### config.mk
export PLATFORM = asap7
export DESIGN_NAME = ws2812b_frame_gen
export DESIGN_NICKNAME = d
export VERILOG_FILES = /design/src/rtl/ws2812b_pkg.sv /design/src/rtl/color_wheel.sv /design/src/rtl/ws2812b_frame_gen.sv
export SDC_FILE = /design/constraint.sdc
export NUM_CORES = 1
export LEC_CHECK = 0
export ABC_CLOCK_PERIOD_IN_PS = 1010
export BUFFER_PORTS_ARGS = -buffer_cell BUFx4_ASAP7_75t_R
export CORE_MARGIN = 1
export CORE_UTILIZATION = 55
export CORNER = BC
export CTS_CLUSTER_DIAMETER = 50
export DETAILED_ROUTE_END_ITERATION = 6
export GPL_ROUTABILITY_DRIVEN = 0
export PLACE_DENSITY_LB_ADDON = 0.3
export SYNTH_ARGS = -nofsm -noshare
export SYNTH_HDL_FRONTEND = slang
export SYNTH_SLANG_ARGS = --single-unit
export TNS_END_PERCENT = 1
### constraint.sdc
# times in ps, capacitances in fF
create_clock -name i_clk -period 1010 [get_ports i_clk]
set_input_delay 151.5 -clock i_clk [delete_from_list [all_inputs] [get_ports i_clk]]
set_output_delay 151.5 -clock i_clk [all_outputs]
set_load 0.5 [all_outputs]
### src/rtl/ws2812b_pkg.sv
// Shared types and helpers for the WS2812B frame generator.
// Colours are carried in GRB order, matching what the serial driver shifts out.
package ws2812b_pkg;

  typedef logic [23:0] grb_t;

  typedef enum logic [1:0] {
    MODE_OFF     = 2'd0,
    MODE_SOLID   = 2'd1,
    MODE_RAINBOW = 2'd2,
    MODE_CHASE   = 2'd3
  } mode_e;

  typedef enum logic [1:0] {
    StWaitTick = 2'd0,
    StRender   = 2'd1,
    StCommit   = 2'd2,
    StHold     = 2'd3
  } state_e;

  function automatic grb_t pack_grb(input logic [7:0] r, input logic [7:0] g,
                                    input logic [7:0] b);
    return {g, r, b};
  endfunction

  function automatic logic [7:0] grb_r(input grb_t c);
    return c[15:8];
  endfunction

  function automatic logic [7:0] grb_g(input grb_t c);
    return c[23:16];
  endfunction

  function automatic logic [7:0] grb_b(input grb_t c);
    return c[7:0];
  endfunction

endpackage

### src/rtl/color_wheel.sv
// Combinational colour wheel: 8-bit hue to a fully saturated GRB colour.
// Three linear segments of 85 hue steps each, ramping one channel up and the previous one down.
module color_wheel
  import ws2812b_pkg::*;
(
  input  logic [7:0] i_hue,
  output grb_t       o_grb
);

  logic [7:0] w_off;
  logic [9:0] w_prod;
  logic [7:0] w_up;
  logic [7:0] w_dn;

  always_comb begin
    w_off = i_hue;
    if (i_hue >= 8'd170) begin
      w_off = i_hue - 8'd170;
    end else if (i_hue >= 8'd85) begin
      w_off = i_hue - 8'd85;
    end
  end

  // w_off never exceeds 85, so 3*w_off fits in 8 bits
  assign w_prod = 10'(w_off) * 10'd3;
  assign w_up   = w_prod[7:0];
  assign w_dn   = 8'd255 - w_up;

  always_comb begin
    o_grb = '0;
    if (i_hue < 8'd85) begin
      o_grb = pack_grb(w_dn, w_up, 8'd0);
    end else if (i_hue < 8'd170) begin
      o_grb = pack_grb(8'd0, w_dn, w_up);
    end else begin
      o_grb = pack_grb(w_up, 8'd0, w_dn);
    end
  end

endmodule

### src/rtl/ws2812b_frame_gen.sv
// Renders one GRB word per LED into a shadow buffer on each frame tick, then hands the frame
// to the WS2812B driver with a single start strobe once the driver is idle.
module ws2812b_frame_gen
  import ws2812b_pkg::*;
#(
  parameter int unsigned NUM_LEDS   = 7,
  parameter int unsigned CLK_FREQ   = 25000000,
  parameter int unsigned FRAME_HZ   = 60,
  parameter int unsigned HUE_STEP   = 2,
  parameter int unsigned HUE_SPREAD = 256 / NUM_LEDS
) (
  input  logic                  i_clk,
  input  logic                  i_rst,
  input  logic                  i_enable,
  input  logic [1:0]            i_mode,
  input  logic [23:0]           i_color,
  input  logic [7:0]            i_brightness,
  input  logic                  i_is_refreshing,
  output logic [NUM_LEDS*24-1:0] o_data,
  output logic                  o_start_refresh,
  output logic                  o_frame_drop
);

  localparam int unsigned FRAME_DIV = CLK_FREQ / FRAME_HZ;
  localparam int unsigned CNT_W     = (FRAME_DIV > 1) ? $clog2(FRAME_DIV) : 1;
  localparam int unsigned IDX_W     = (NUM_LEDS > 1) ? $clog2(NUM_LEDS) : 1;

  state_e                r_state;
  state_e                w_state_nxt;
  logic [CNT_W-1:0]      r_tick_cnt;
  logic                  r_pending;
  logic [IDX_W-1:0]      r_idx;
  logic [IDX_W-1:0]      r_chase_pos;
  logic [7:0]            r_base_hue;
  mode_e                 r_mode;
  grb_t                  r_color;
  logic [7:0]            r_bright;
  logic [NUM_LEDS*24-1:0] r_shadow;
  logic [NUM_LEDS*24-1:0] r_data;
  logic                  r_start_refresh;
  logic                  r_frame_drop;

  logic                  w_tick;
  logic                  w_latch;
  logic                  w_commit;
  logic                  w_last_idx;
  logic                  w_busy;
  logic [7:0]            w_hue;
  grb_t                  w_wheel;
  grb_t                  w_raw;
  grb_t                  w_led;

  assign w_tick     = (r_tick_cnt == '0);
  assign w_last_idx = (r_idx == IDX_W'(NUM_LEDS - 1));
  assign w_busy     = (r_state != StWaitTick);
  assign w_hue      = r_base_hue + 8'(32'(r_idx) * HUE_SPREAD);

  color_wheel u_color_wheel (
    .i_hue (w_hue),
    .o_grb (w_wheel)
  );

  function automatic logic [7:0] scale8(input logic [7:0] c, input logic [7:0] b);
    logic [15:0] prod;
    prod = 16'(c) * (16'(b) + 16'd1);
    return prod[15:8];
  endfunction

  always_comb begin
    w_raw = '0;
    unique case (r_mode)
      MODE_OFF:     w_raw = '0;
      MODE_SOLID:   w_raw = r_color;
      MODE_RAINBOW: w_raw = w_wheel;
      MODE_CHASE:   w_raw = (r_idx == r_chase_pos) ? r_color : '0;
      default:      w_raw = '0;
    endcase
    w_led = pack_grb(scale8(grb_r(w_raw), r_bright), scale8(grb_g(w_raw), r_bright),
                     scale8(grb_b(w_raw), r_bright));
  end

  always_comb begin
    w_state_nxt = r_state;
    w_latch     = 1'b0;
    w_commit    = 1'b0;
    case (r_state)
      StWaitTick: begin
        if ((w_tick || r_pending) && i_enable) begin
          w_latch     = 1'b1;
          w_state_nxt = StRender;
        end
      end
      StRender: begin
        if (w_last_idx) w_state_nxt = StCommit;
      end
      StCommit: begin
        if (!i_is_refreshing) begin
          w_commit    = 1'b1;
          w_state_nxt = StHold;
        end
      end
      StHold:   w_state_nxt = StWaitTick;
      default:  w_state_nxt = StWaitTick;
    endcase
  end

  always_ff @(posedge i_clk) begin
    if (i_rst) begin
      r_state         <= StWaitTick;
      r_tick_cnt      <= CNT_W'(FRAME_DIV - 1);
      r_pending       <= 1'b0;
      r_idx           <= '0;
      r_chase_pos     <= '0;
      r_base_hue      <= 8'd0;
      r_mode          <= MODE_OFF;
      r_color         <= '0;
      r_bright        <= 8'd0;
      r_data          <= '0;
      r_start_refresh <= 1'b0;
      r_frame_drop    <= 1'b0;
    end else begin
      r_state         <= w_state_nxt;
      r_tick_cnt      <= w_tick ? CNT_W'(FRAME_DIV - 1) : r_tick_cnt - 1'b1;
      r_start_refresh <= w_commit;
      // One tick may queue behind a frame in flight; a second one is dropped
      r_frame_drop    <= w_tick && w_busy && r_pending;
      if (w_latch) begin
        r_pending <= 1'b0;
      end else if (w_tick && w_busy) begin
        r_pending <= 1'b1;
      end
      if (w_latch) begin
        r_mode   <= mode_e'(i_mode);
        r_color  <= i_color;
        r_bright <= i_brightness;
        r_idx    <= '0;
      end else if (r_state == StRender && !w_last_idx) begin
        r_idx <= r_idx + 1'b1;
      end
      if (w_commit) begin
        r_data <= r_shadow;
        if (r_mode == MODE_RAINBOW) r_base_hue <= r_base_hue + 8'(HUE_STEP);
        if (r_mode == MODE_CHASE) begin
          r_chase_pos <= (r_chase_pos == IDX_W'(NUM_LEDS - 1)) ? '0 : r_chase_pos + 1'b1;
        end
      end
    end
  end

  always_ff @(posedge i_clk) begin
    if (r_state == StRender) begin
      r_shadow[32'(r_idx) * 24 +: 24] <= w_led;
    end
  end

  assign o_data          = r_data;
  assign o_start_refresh = r_start_refresh;
  assign o_frame_drop    = r_frame_drop;

endmodule

==> results.yml, run 1 <==
status:
  outcome: "finished, final reports clean"
finish:
  num_antenna_cells: 0
  multi_input_area_um2: 213.8
  layout.area.seq_um2: 118.7
  syn_to_final_growth_pct: 6.843
  final_cell_mix: "NAND2x1, DFFHQNx1, INVx1, OA211x2, BUFx4"
  final_nets: 3054
  drive_above_1_share: 0.3812
  layout_commonest_cell: "NAND2x1"
  fill_cells: 3260
worst_setup_path:
  worstReg2RegEnd: "r_shadow[95]$_DFFE_PP_"
  critPathRequiredTime_ps: 1069
  cp_slowest_cell: "DFFHQNx1"
  crit_family: "compound AO/OA/AOI/OAI gates"
  cp-start-kind: "flip-flop"
  worstSetupPathType: "flip-flop to flip-flop"
  critPathMaxStageDelay_ps: 79
  r2r-start: "r_idx[2]$_SDFFE_PP0P_"
  critical_path.max_fanout: 15
  arrival_ps: 1029
  path_buf_inv: 4
  r2r_slack_ps: 40
  cp-end-kind: "flip-flop"
  r2r_cells: 35
worst_hold_path:
  min_from: "r_shadow[89]$_DFFE_PP_"
  hold_path_class: "flip-flop to flip-flop"
  hold_end: "r_shadow[89]$_DFFE_PP_"
  hold_depth: 1
clock_network:
  cts_root_buf: "BUFx8"
  clock_sinks: 407
  clk_pin_slew_ps: 14
  postCtsResizedCells: 0
  postCtsHoldBufs: 0
  cts_tree: "built"
  htreeDepth: 1
  cts_setup_buffers: 0
  cts.path.max_buffers: 3
  numCtsBuffers: 21
  clock_latency_ps: 74
timing:
  rsz0062_at_grt: "no"
  setup_tns_ps: 0
  setup_viol: 0
  max_slew_margin: 0.06710
  min_period_ps: 969.9
  finalCritPeriodShare: 0.9603
  max_freq_mhz: 1031
  drv_slew: 0
  tightestPinTransition_ps: 298.5
  skew_ps: 8.588
  final-hold-violation-count: 0
global_route:
  grt_pass1_vias: 22459
  track_usage: 0.1221
  grt_pass1_wl_mm: 12.20
  grt_start_max_net_pins: 116
  overflow: 0
synth:
  synthTopCellsByArea: "DFFHQNx1, NAND2x1, OA211x2"
  ys_types: 49
  synth_top_area_share: 0.3290
  postSynthAreaPerCell_um2: 0.1260
  synth.ff_latch_count: 407
  syn-instance-count: 2862
  synth-main-ff-cell: "DFFHQNx1"
  netlist_area_um2: 360.7
  ys_async_sr_fraction: 0
  ys_seq_area_frac: 0.3290
  post-synth-top-area-cell: "DFFHQNx1"
  yosys_warnings: 1
  syn_nets: 2989
flow_run:
  maxCapViolCount: 0
power_and_ir_drop:
  vdd_drop_max_v: 0.001761
  leakagePower_nw: 285.8
  p_per_area_mw_per_mm2: 2824
  power_w: 0.001088
placement:
  portBuffers: 207
  dp_hpwl_mm: 5.953
die:
  start_util: 0.5564
  pin_count: 208
  fp.coreArea_um2: 648.3
  die_x_um: 27.61
  rows: 94
  die_h_um: 27.61
  dieArea_um2: 762.2
detailed_routing:
  wl_m4_um: 740
  drtAntennaViolNets: 0
  wirelength_mm: 7.985
  drt-pass1-iter-count: 4
  m2_length_mm: 2.847
  wl_per_cell_um: 2.513
  drt_first_iter_violations: 757
  wl_m3_mm: 4.161
  via_per_inst: 7.955
  drcViolationCount: 0
  vias: 25272
-- stage by stage --
stage               utilization  std cells  setup WS, ps  hold WS (ps)  instance area, um^2
finish                   0.5945       3177         40.12         37.64                385.4
global route             0.5945       3177         11.70         38.95                385.4
CTS                      0.5939       3174         37.37         37.92                385.0
detailed placement       0.5807       3137         41.78         37.71                376.5
global placement         0.5807       3137         60.92         37.34                376.5
floorplan                     -       2862         101.0         36.59                360.7
-- logic make-up after synthesis --
kind of cell | after synthesis | share of synthesized area
AOI/OAI and AO/OA | 733 | 0.2308
DFF | 407 | 0.3290
and+or+nand+nor | 954 | 0.2377
xor gates and xnor gates | 144 | 0.06411
buffers and inverters | 509 | 0.07854
adders and majority gates | 115 | 0.05982
-- Yosys cell counts (21+ instances only) --
master	instances
OR2x2	57
OA21x2	172
AND2x2	172
DFFHQNx1	407
AO221x1	21
OAI21x1	24
INVx1	319
XOR2x2	40
MAJx2	26
NAND2x1	421
FAx1	89
OA211x2	246
BUFx2	176
NOR2x1	80
AOI21x1	51
AO21x1	137
AND3x1	81
OR3x1	69
AND4x1	26
XNOR2x2	102
-- routing by layer --
layer	share of wire	global-route usage	vias up
M3	0.52	0.2677	1572
M1	-	-	9488
M2	0.36	0.2814	14006
M6	0.00038	0	0
M5	0.029	0.02296	2
M4	0.093	0.01757	204
M7	0	0	-
-- flip-flops by register name, summed over array words and instances (netlist names) --
signal / count
o_data: 168
r_shadow: 168
r_color: 24
r_tick_cnt: 19
r_bright: 8
r_base_hue: 7
r_chase_pos: 3
r_idx: 3
r_mode: 2
r_state: 2
o_frame_drop: 1
o_start_refresh: 1
r_pending: 1
-- power by group --
group	internal [W]	switching (W)
clock	0.000215	0.000214
combinational	0.0000176	0.0000119
sequential	0.000622	0.00000887
-- worst max-delay path by stage --
stage | from | end | slack, ps | cells after the start
floorplan | r_idx[0]$_SDFFE_PP0P_ | r_shadow[111]$_DFFE_PP_ | 101 | 38
global placement | r_idx[2]$_SDFFE_PP0P_ | r_shadow[71]$_DFFE_PP_ | 61 | 27
detailed placement | r_idx[0]$_SDFFE_PP0P_ | r_shadow[71]$_DFFE_PP_ | 42 | 28
CTS | r_idx[0]$_SDFFE_PP0P_ | r_shadow[103]$_DFFE_PP_ | 37 | 28
global route | r_idx[0]$_SDFFE_PP0P_ | r_shadow[95]$_DFFE_PP_ | 12 | 36
finish | r_idx[2]$_SDFFE_PP0P_ | r_shadow[95]$_DFFE_PP_ | 40 | 35
-- worst reg2reg max path, delay by kind of cell (launching register included) --
| family | cells | stage delay, ps |
|---|---|---|
| compound gates | 14 | 344 |
| xor+xnor | 1 | 46 |
| fa+ha+maj | 5 | 150 |
| buf+inv | 4 | 68 |
| flops | 1 | 79 |
| simple gates | 11 | 274 |
-- layout make-up --
| cell class | count | share of cell area |
|---|---|---|
| sequential | 407 | 0.3080 |
| clock buffer | 32 | 0.02005 |
| clock inverter | 5 | 0.002119 |
| inverter | 319 | 0.03628 |
| multi-input combinational | 1946 | 0.5548 |
| tap | 236 | 0.01786 |
| timing repair buffer | 232 | 0.06095 |
Note: power is estimated with default switching activity, not from simulation.
==> inputs of run 2 (changes only) <==
- SYNTH_HIERARCHICAL: not set -> 1
- SYNTH_MINIMUM_KEEP_SIZE: not set -> 0
==> run 2 against run 1 <==
- die area grew 0.52%
- final area grew 0.48%
- clock power grew 4%
- synthesized cell count grew 0.70%
- critical path type unchanged
- critical endpoint is now r_shadow[125]$_DFFE_PP_
- wire length grew 1.1%
==> results.yml, run 2 <==
status:
  outcome: "finished, final reports clean"
clock_network:
  cts_tree: "built"
  htreeDepth: 1
  clock_sinks: 407
  cts.path.max_buffers: 3
  clock_latency_ps: 73
  numCtsBuffers: 21
  clk_pin_slew_ps: 14
  cts_root_buf: "BUFx8"
finish:
  layout.area.seq_um2: 118.7
  multi_input_area_um2: 213.0
  fin_cells: 3193
  fill_cells: 3342
  final_nets: 3077
  num_antenna_cells: 0
  syn_to_final_growth_pct: 6.761
  final_cell_mix: "DFFHQNx1, INVx1, NAND2x1, OA211x2, BUFx4"
  layout_commonest_cell: "DFFHQNx1"
  drive_above_1_share: 0.3723
die:
  rows: 94
  pin_count: 208
  fp.coreArea_um2: 651.0
  dieArea_um2: 766.2
  die_h_um: 27.68
  die_x_um: 27.68
  start_util: 0.5572
timing:
  max_slew_margin: 0.1094
  drv_slew: 0
  final-hold-violation-count: 0
  min_period_ps: 978.8
  setup_viol: 0
  rsz0062_at_grt: "no"
  skew_ps: 8.613
  tightestPinTransition_ps: 285.0
  finalCritPeriodShare: 0.9691
  setup_tns_ps: 0
  max_freq_mhz: 1022
worst_setup_path:
  arrival_ps: 1037
  critPathRequiredTime_ps: 1068
  worstSetupPathType: "flip-flop to flip-flop"
  cp_slowest_cell: "FAx1"
  cpMostUsedCell: "FAx1"
  cp-start-kind: "flip-flop"
  critical_path.max_fanout: 14
  cp-end-kind: "flip-flop"
  critPathMaxStageDelay_ps: 53
detailed_routing:
  wl_m3_mm: 4.104
  drcViolationCount: 0
  drt-pass1-iter-count: 5
  drt_first_iter_violations: 687
  vias: 25485
  m2_length_mm: 2.939
  drtAntennaViolNets: 0
  wirelength_mm: 8.072
  wl_m4_um: 735
  wl_per_cell_um: 2.528
  via_per_inst: 7.982
synth:
  synth.ff_latch_count: 407
  syn_nets: 3016
  ys_async_sr_fraction: 0
  netlist_area_um2: 362.7
  synth.most_common_cell: "DFFHQNx1"
  postSynthAreaPerCell_um2: 0.1259
  ys_seq_area_frac: 0.3272
  yosys_warnings: 33
  syn-instance-count: 2882
  synthTopCellsByArea: "DFFHQNx1, NAND2x1, OA211x2"
  post-synth-top-area-cell: "DFFHQNx1"
  synthTopCellsByCount: "DFFHQNx1, INVx1, NAND2x1"
  ys_types: 52
  synth-main-ff-cell: "DFFHQNx1"
  synth_top_area_share: 0.3272
placement:
  portBuffers: 207
  dp_cells: 3155
  dp_hpwl_mm: 6.100
global_route:
  grt_start_max_net_pins: 119
  track_usage: 0.1229
  grt_pass1_vias: 22517
  grt_pass1_wl_mm: 12.26
  overflow: 0
power_and_ir_drop:
  leakagePower_nw: 290.2
  power_w: 0.001083
  p_per_area_mw_per_mm2: 2795
  vdd_drop_max_v: 0.001505
worst_hold_path:
  hold_path_class: "flip-flop to flip-flop"
flow_run:
  maxCapViolCount: 0
-- run 2: cell count changes after synthesis, sizes merged, moves of 9 or more --
cell	delta
NAND2	-52
AO221	-15
NOR2	+24
INV	+55
OA31	+12
XOR2	+9
OR2	-19
OR3	-9
AND2	+14
OA211	-11
OA21	-35
AO21	+46
AND4	-13
-- run 2: worst max-delay path, delay by kind of cell (launching register included) --
| kind | cells | cell delay, ps |
|---|---|---|
| compound gates | 14 | 307 |
| fa+ha+maj | 10 | 259 |
| buf+inv | 7 | 104 |
| simple gates | 7 | 138 |
| flops | 1 | 45 |
| xor+xnor | 3 | 99 |
-- run 2: layer usage --
layer	part of all wire	track usage
M4	0.091	0.01910
M6	0.00025	0
M7	0	0
M5	0.036	0.02743
M3	0.51	0.2610
M2	0.36	0.2885
-- run 2: what timing repair did --
item                                    4_1_cts  5_1_grt
hold buffers                                  0        0
resized for setup                             0        5
setup buffers                                 0        1
endpoints found under the setup margin        0       26
-- run 2: worst paths after layout --
path	startpoint	to	slack, ps	cells after the start
hold / removal	r_shadow[46]$_DFFE_PP_	r_shadow[46]$_DFFE_PP_	38	1
setup / recovery	r_base_hue[3]$_SDFFE_PP0P_	r_shadow[125]$_DFFE_PP_	31	41
hold reg to reg	r_shadow[46]$_DFFE_PP_	r_shadow[46]$_DFFE_PP_	38	1
setup reg to reg	r_base_hue[3]$_SDFFE_PP0P_	r_shadow[125]$_DFFE_PP_	31	41
-- run 2: per-stage QoR --
| step | area, um^2 | hold slack, ps | utilization | setup slack [ps] |
|---|---|---|---|---|
| after floorplan | 362.7 | 36.53 | - | 31.63 |
| after global placement | 378.1 | 37.57 | 0.5808 | 34.03 |
| after detailed placement | 378.1 | 37.90 | 0.5808 | 11.62 |
| after CTS | 387.0 | 38.10 | 0.5945 | 10.17 |
| after global routing | 387.2 | 39.03 | 0.5948 | 3.089 |
| final | 387.2 | 38.06 | 0.5948 | 31.19 |
-- run 2: cell type report --
class                   instances  area share
inverters                     374     0.04236
multi-input cells            1909      0.5501
well taps                     236     0.01777
clock buffers                  34     0.02157
flip-flops and latches        407      0.3065
tie cells                       1   0.0001130
repair buffers                229     0.05998
clock inverters                 3    0.001581
-- run 2: cell families (layout without fill, tap and decap cells) --
group	Yosys count	count (layout)	synth area share
AND/OR/NAND/NOR	895	895	0.2216
AO/OA/AOI/OAI	739	739	0.2341
buffers and inverters	565	640	0.08598
flip-flops	407	407	0.3272
XOR/XNOR	150	150	0.06640
adder cells (fa/ha/maj)	125	125	0.06451
other	1	1	0.0001206
-- run 2: where the power goes --
group | internal (W) | switching (W) | leakage [nW]
Sequential | 0.000612 | 0.00000343 | 66.2
Combinational | 0.0000110 | 0.0000100 | 216
Clock | 0.000232 | 0.000214 | 8.47
==> inputs of run 3 (changes only) <==
- ABC_CLOCK_PERIOD_IN_PS: 1010 -> 1020
- CORE_MARGIN: 1 -> 3
- clock period: 1010 -> 1020 ps (I/O delays scaled with it)
==> run 3 against run 2 <==
- hold slack worse by 0.60 ps
- clock skew is 0.79 ps higher
- largest cell class unchanged
- final area hardly changed
- largest power group unchanged
- wire length is 5.2% higher
- critical path type unchanged
- clock-buffer cell count is 4 lower
- sequential cell count stayed put
- fmax is 1.3% lower
==> results.yml, run 3 (same netlist as run 2, synthesis figures left out) <==
status:
  outcome: "finished, final reports clean"
worst_setup_path:
  cpMostUsedCell: "FAx1"
  worstSetupPathType: "flip-flop to flip-flop"
  cp_slowest_cell: "FAx1"
  critical_path.max_fanout: 11
  cp-start-kind: "flip-flop"
  cp-end-kind: "flip-flop"
  arrival_ps: 1060
  critPathMaxStageDelay_ps: 55
  critPathRequiredTime_ps: 1088
clock_network:
  cts_tree: "built"
  htreeDepth: 1
  numCtsBuffers: 21
  clk_pin_slew_ps: 17
  cts_root_buf: "BUFx8"
  clock_sinks: 407
  clock_latency_ps: 74
  cts.path.max_buffers: 3
detailed_routing:
  wl_m3_mm: 4.204
  drcViolationCount: 0
  wirelength_mm: 8.490
  m2_length_mm: 3.023
  via_per_inst: 7.913
  wl_per_cell_um: 2.654
  drtAntennaViolNets: 0
  drt_first_iter_violations: 682
  wl_m4_um: 970
  vias: 25314
  drt-pass1-iter-count: 4
finish:
  final_cell_mix: "DFFHQNx1, INVx1, NAND2x1, OA211x2, BUFx4"
  fin_cells: 3199
  fill_cells: 3363
  utilization: 0.5943
  syn_to_final_growth_pct: 6.668
  num_antenna_cells: 0
  drive_above_1_share: 0.3723
  final_area_um2: 386.9
  layout_commonest_cell: "DFFHQNx1"
  final_nets: 3083
timing:
  max_freq_mhz: 1008
  finalCritPeriodShare: 0.9722
  hold_slack_ps: 37.47
  drv_slew: 0
  min_period_ps: 991.6
  max_slew_margin: 0.06507
  tightestPinTransition_ps: 299.2
  skew_ps: 9.405
  final-hold-violation-count: 0
  setup_tns_ps: 0
  setup_viol: 0
die:
  rows: 94
  die_x_um: 31.68
  start_util: 0.5572
  fp.coreArea_um2: 651.0
  pin_count: 208
  dieArea_mm2: 0.001004
  die_h_um: 31.68
placement:
  dp_hpwl_mm: 6.474
  portBuffers: 207
  place_area_um2: 377.8
  dp_cells: 3153
worst_hold_path:
  hold_path_class: "flip-flop to flip-flop"
power_and_ir_drop:
  vdd_drop_max_v: 0.002071
  p_per_area_mw_per_mm2: 2711
  leakagePower_nw: 290.3
global_route:
  grt_start_max_net_pins: 139
  overflow: 0
  track_usage: 0.09812
  grt_pass1_wl_mm: 12.79
  grt_pass1_vias: 22558
flow_run:
  maxCapViolCount: 0
run 3: path summary, 6_finish.rpt:
path | startpoint | slack [ps] | cells past startpoint | endpoint
worst max register to register | r_base_hue[3]$_SDFFE_PP0P_ | 28 | 40 | r_shadow[157]$_DFFE_PP_
worst min register to register | r_shadow[101]$_DFFE_PP_ | 37 | 1 | r_shadow[101]$_DFFE_PP_
worst max-delay path | r_base_hue[3]$_SDFFE_PP0P_ | 28 | 40 | r_shadow[157]$_DFFE_PP_
worst min-delay path | r_shadow[101]$_DFFE_PP_ | 37 | 1 | r_shadow[101]$_DFFE_PP_
run 3: final cells by class:
cell class	instances	area, um^2	share of cell area
clock buffer	30	7.334	0.01895
clock inverter	7	0.7582	0.001960
inverter	374	16.40	0.04239
multi-input combinational	1909	212.9	0.5504
sequential	407	118.7	0.3067
tap	236	6.882	0.01779
tie	1	0.04374	0.0001130
timing repair buffer	235	23.87	0.06169
run 3: metrics by stage:
| stage | setup WS [ps] | total power [W] |
|---|---|---|
| 2_1_floorplan | 41.63 | 0.0006460 |
| 3_3_place_gp | 30.85 | 0.0006511 |
| 3_5_place_dp | 14.17 | 0.0006514 |
| 4_1_cts | 12.48 | 0.001052 |
| 5_1_grt | -2.015 | 0.001066 |
| 6_report | 28.36 | 0.001049 |
run 3: critical path, delay by kind of cell (launching register included):
| family | cells | cell delay, ps |
|---|---|---|
| adders and majority gates | 10 | 260 |
| DFF | 1 | 46 |
| buffers and inverters | 7 | 103 |
| xor gates and xnor gates | 3 | 99 |
| AOI/OAI and AO/OA | 14 | 328 |
| and+or+nand+nor | 6 | 139 |
run 3: layer usage:
layer  track usage  part of all wire
M7               0                 0
M6               0                 0
M4         0.02961              0.11
M2          0.2185              0.36
M3          0.2057              0.50
M5         0.02036             0.034
run 3: timing repair:
action                                  in CTS  in global routing
setup buffers                                0                  8
endpoints found under the setup margin       0                 19
resized for setup                            0                  1
hold buffers                                 0                  0
run 3: power breakdown:
group	leakage (nW)	total (W)	internal (W)	switching [W]
registers	66.2	0.000609	0.000606	0.00000340
logic	216	0.0000210	0.0000109	0.00000992
clock network	7.74	0.000418	0.000203	0.000215
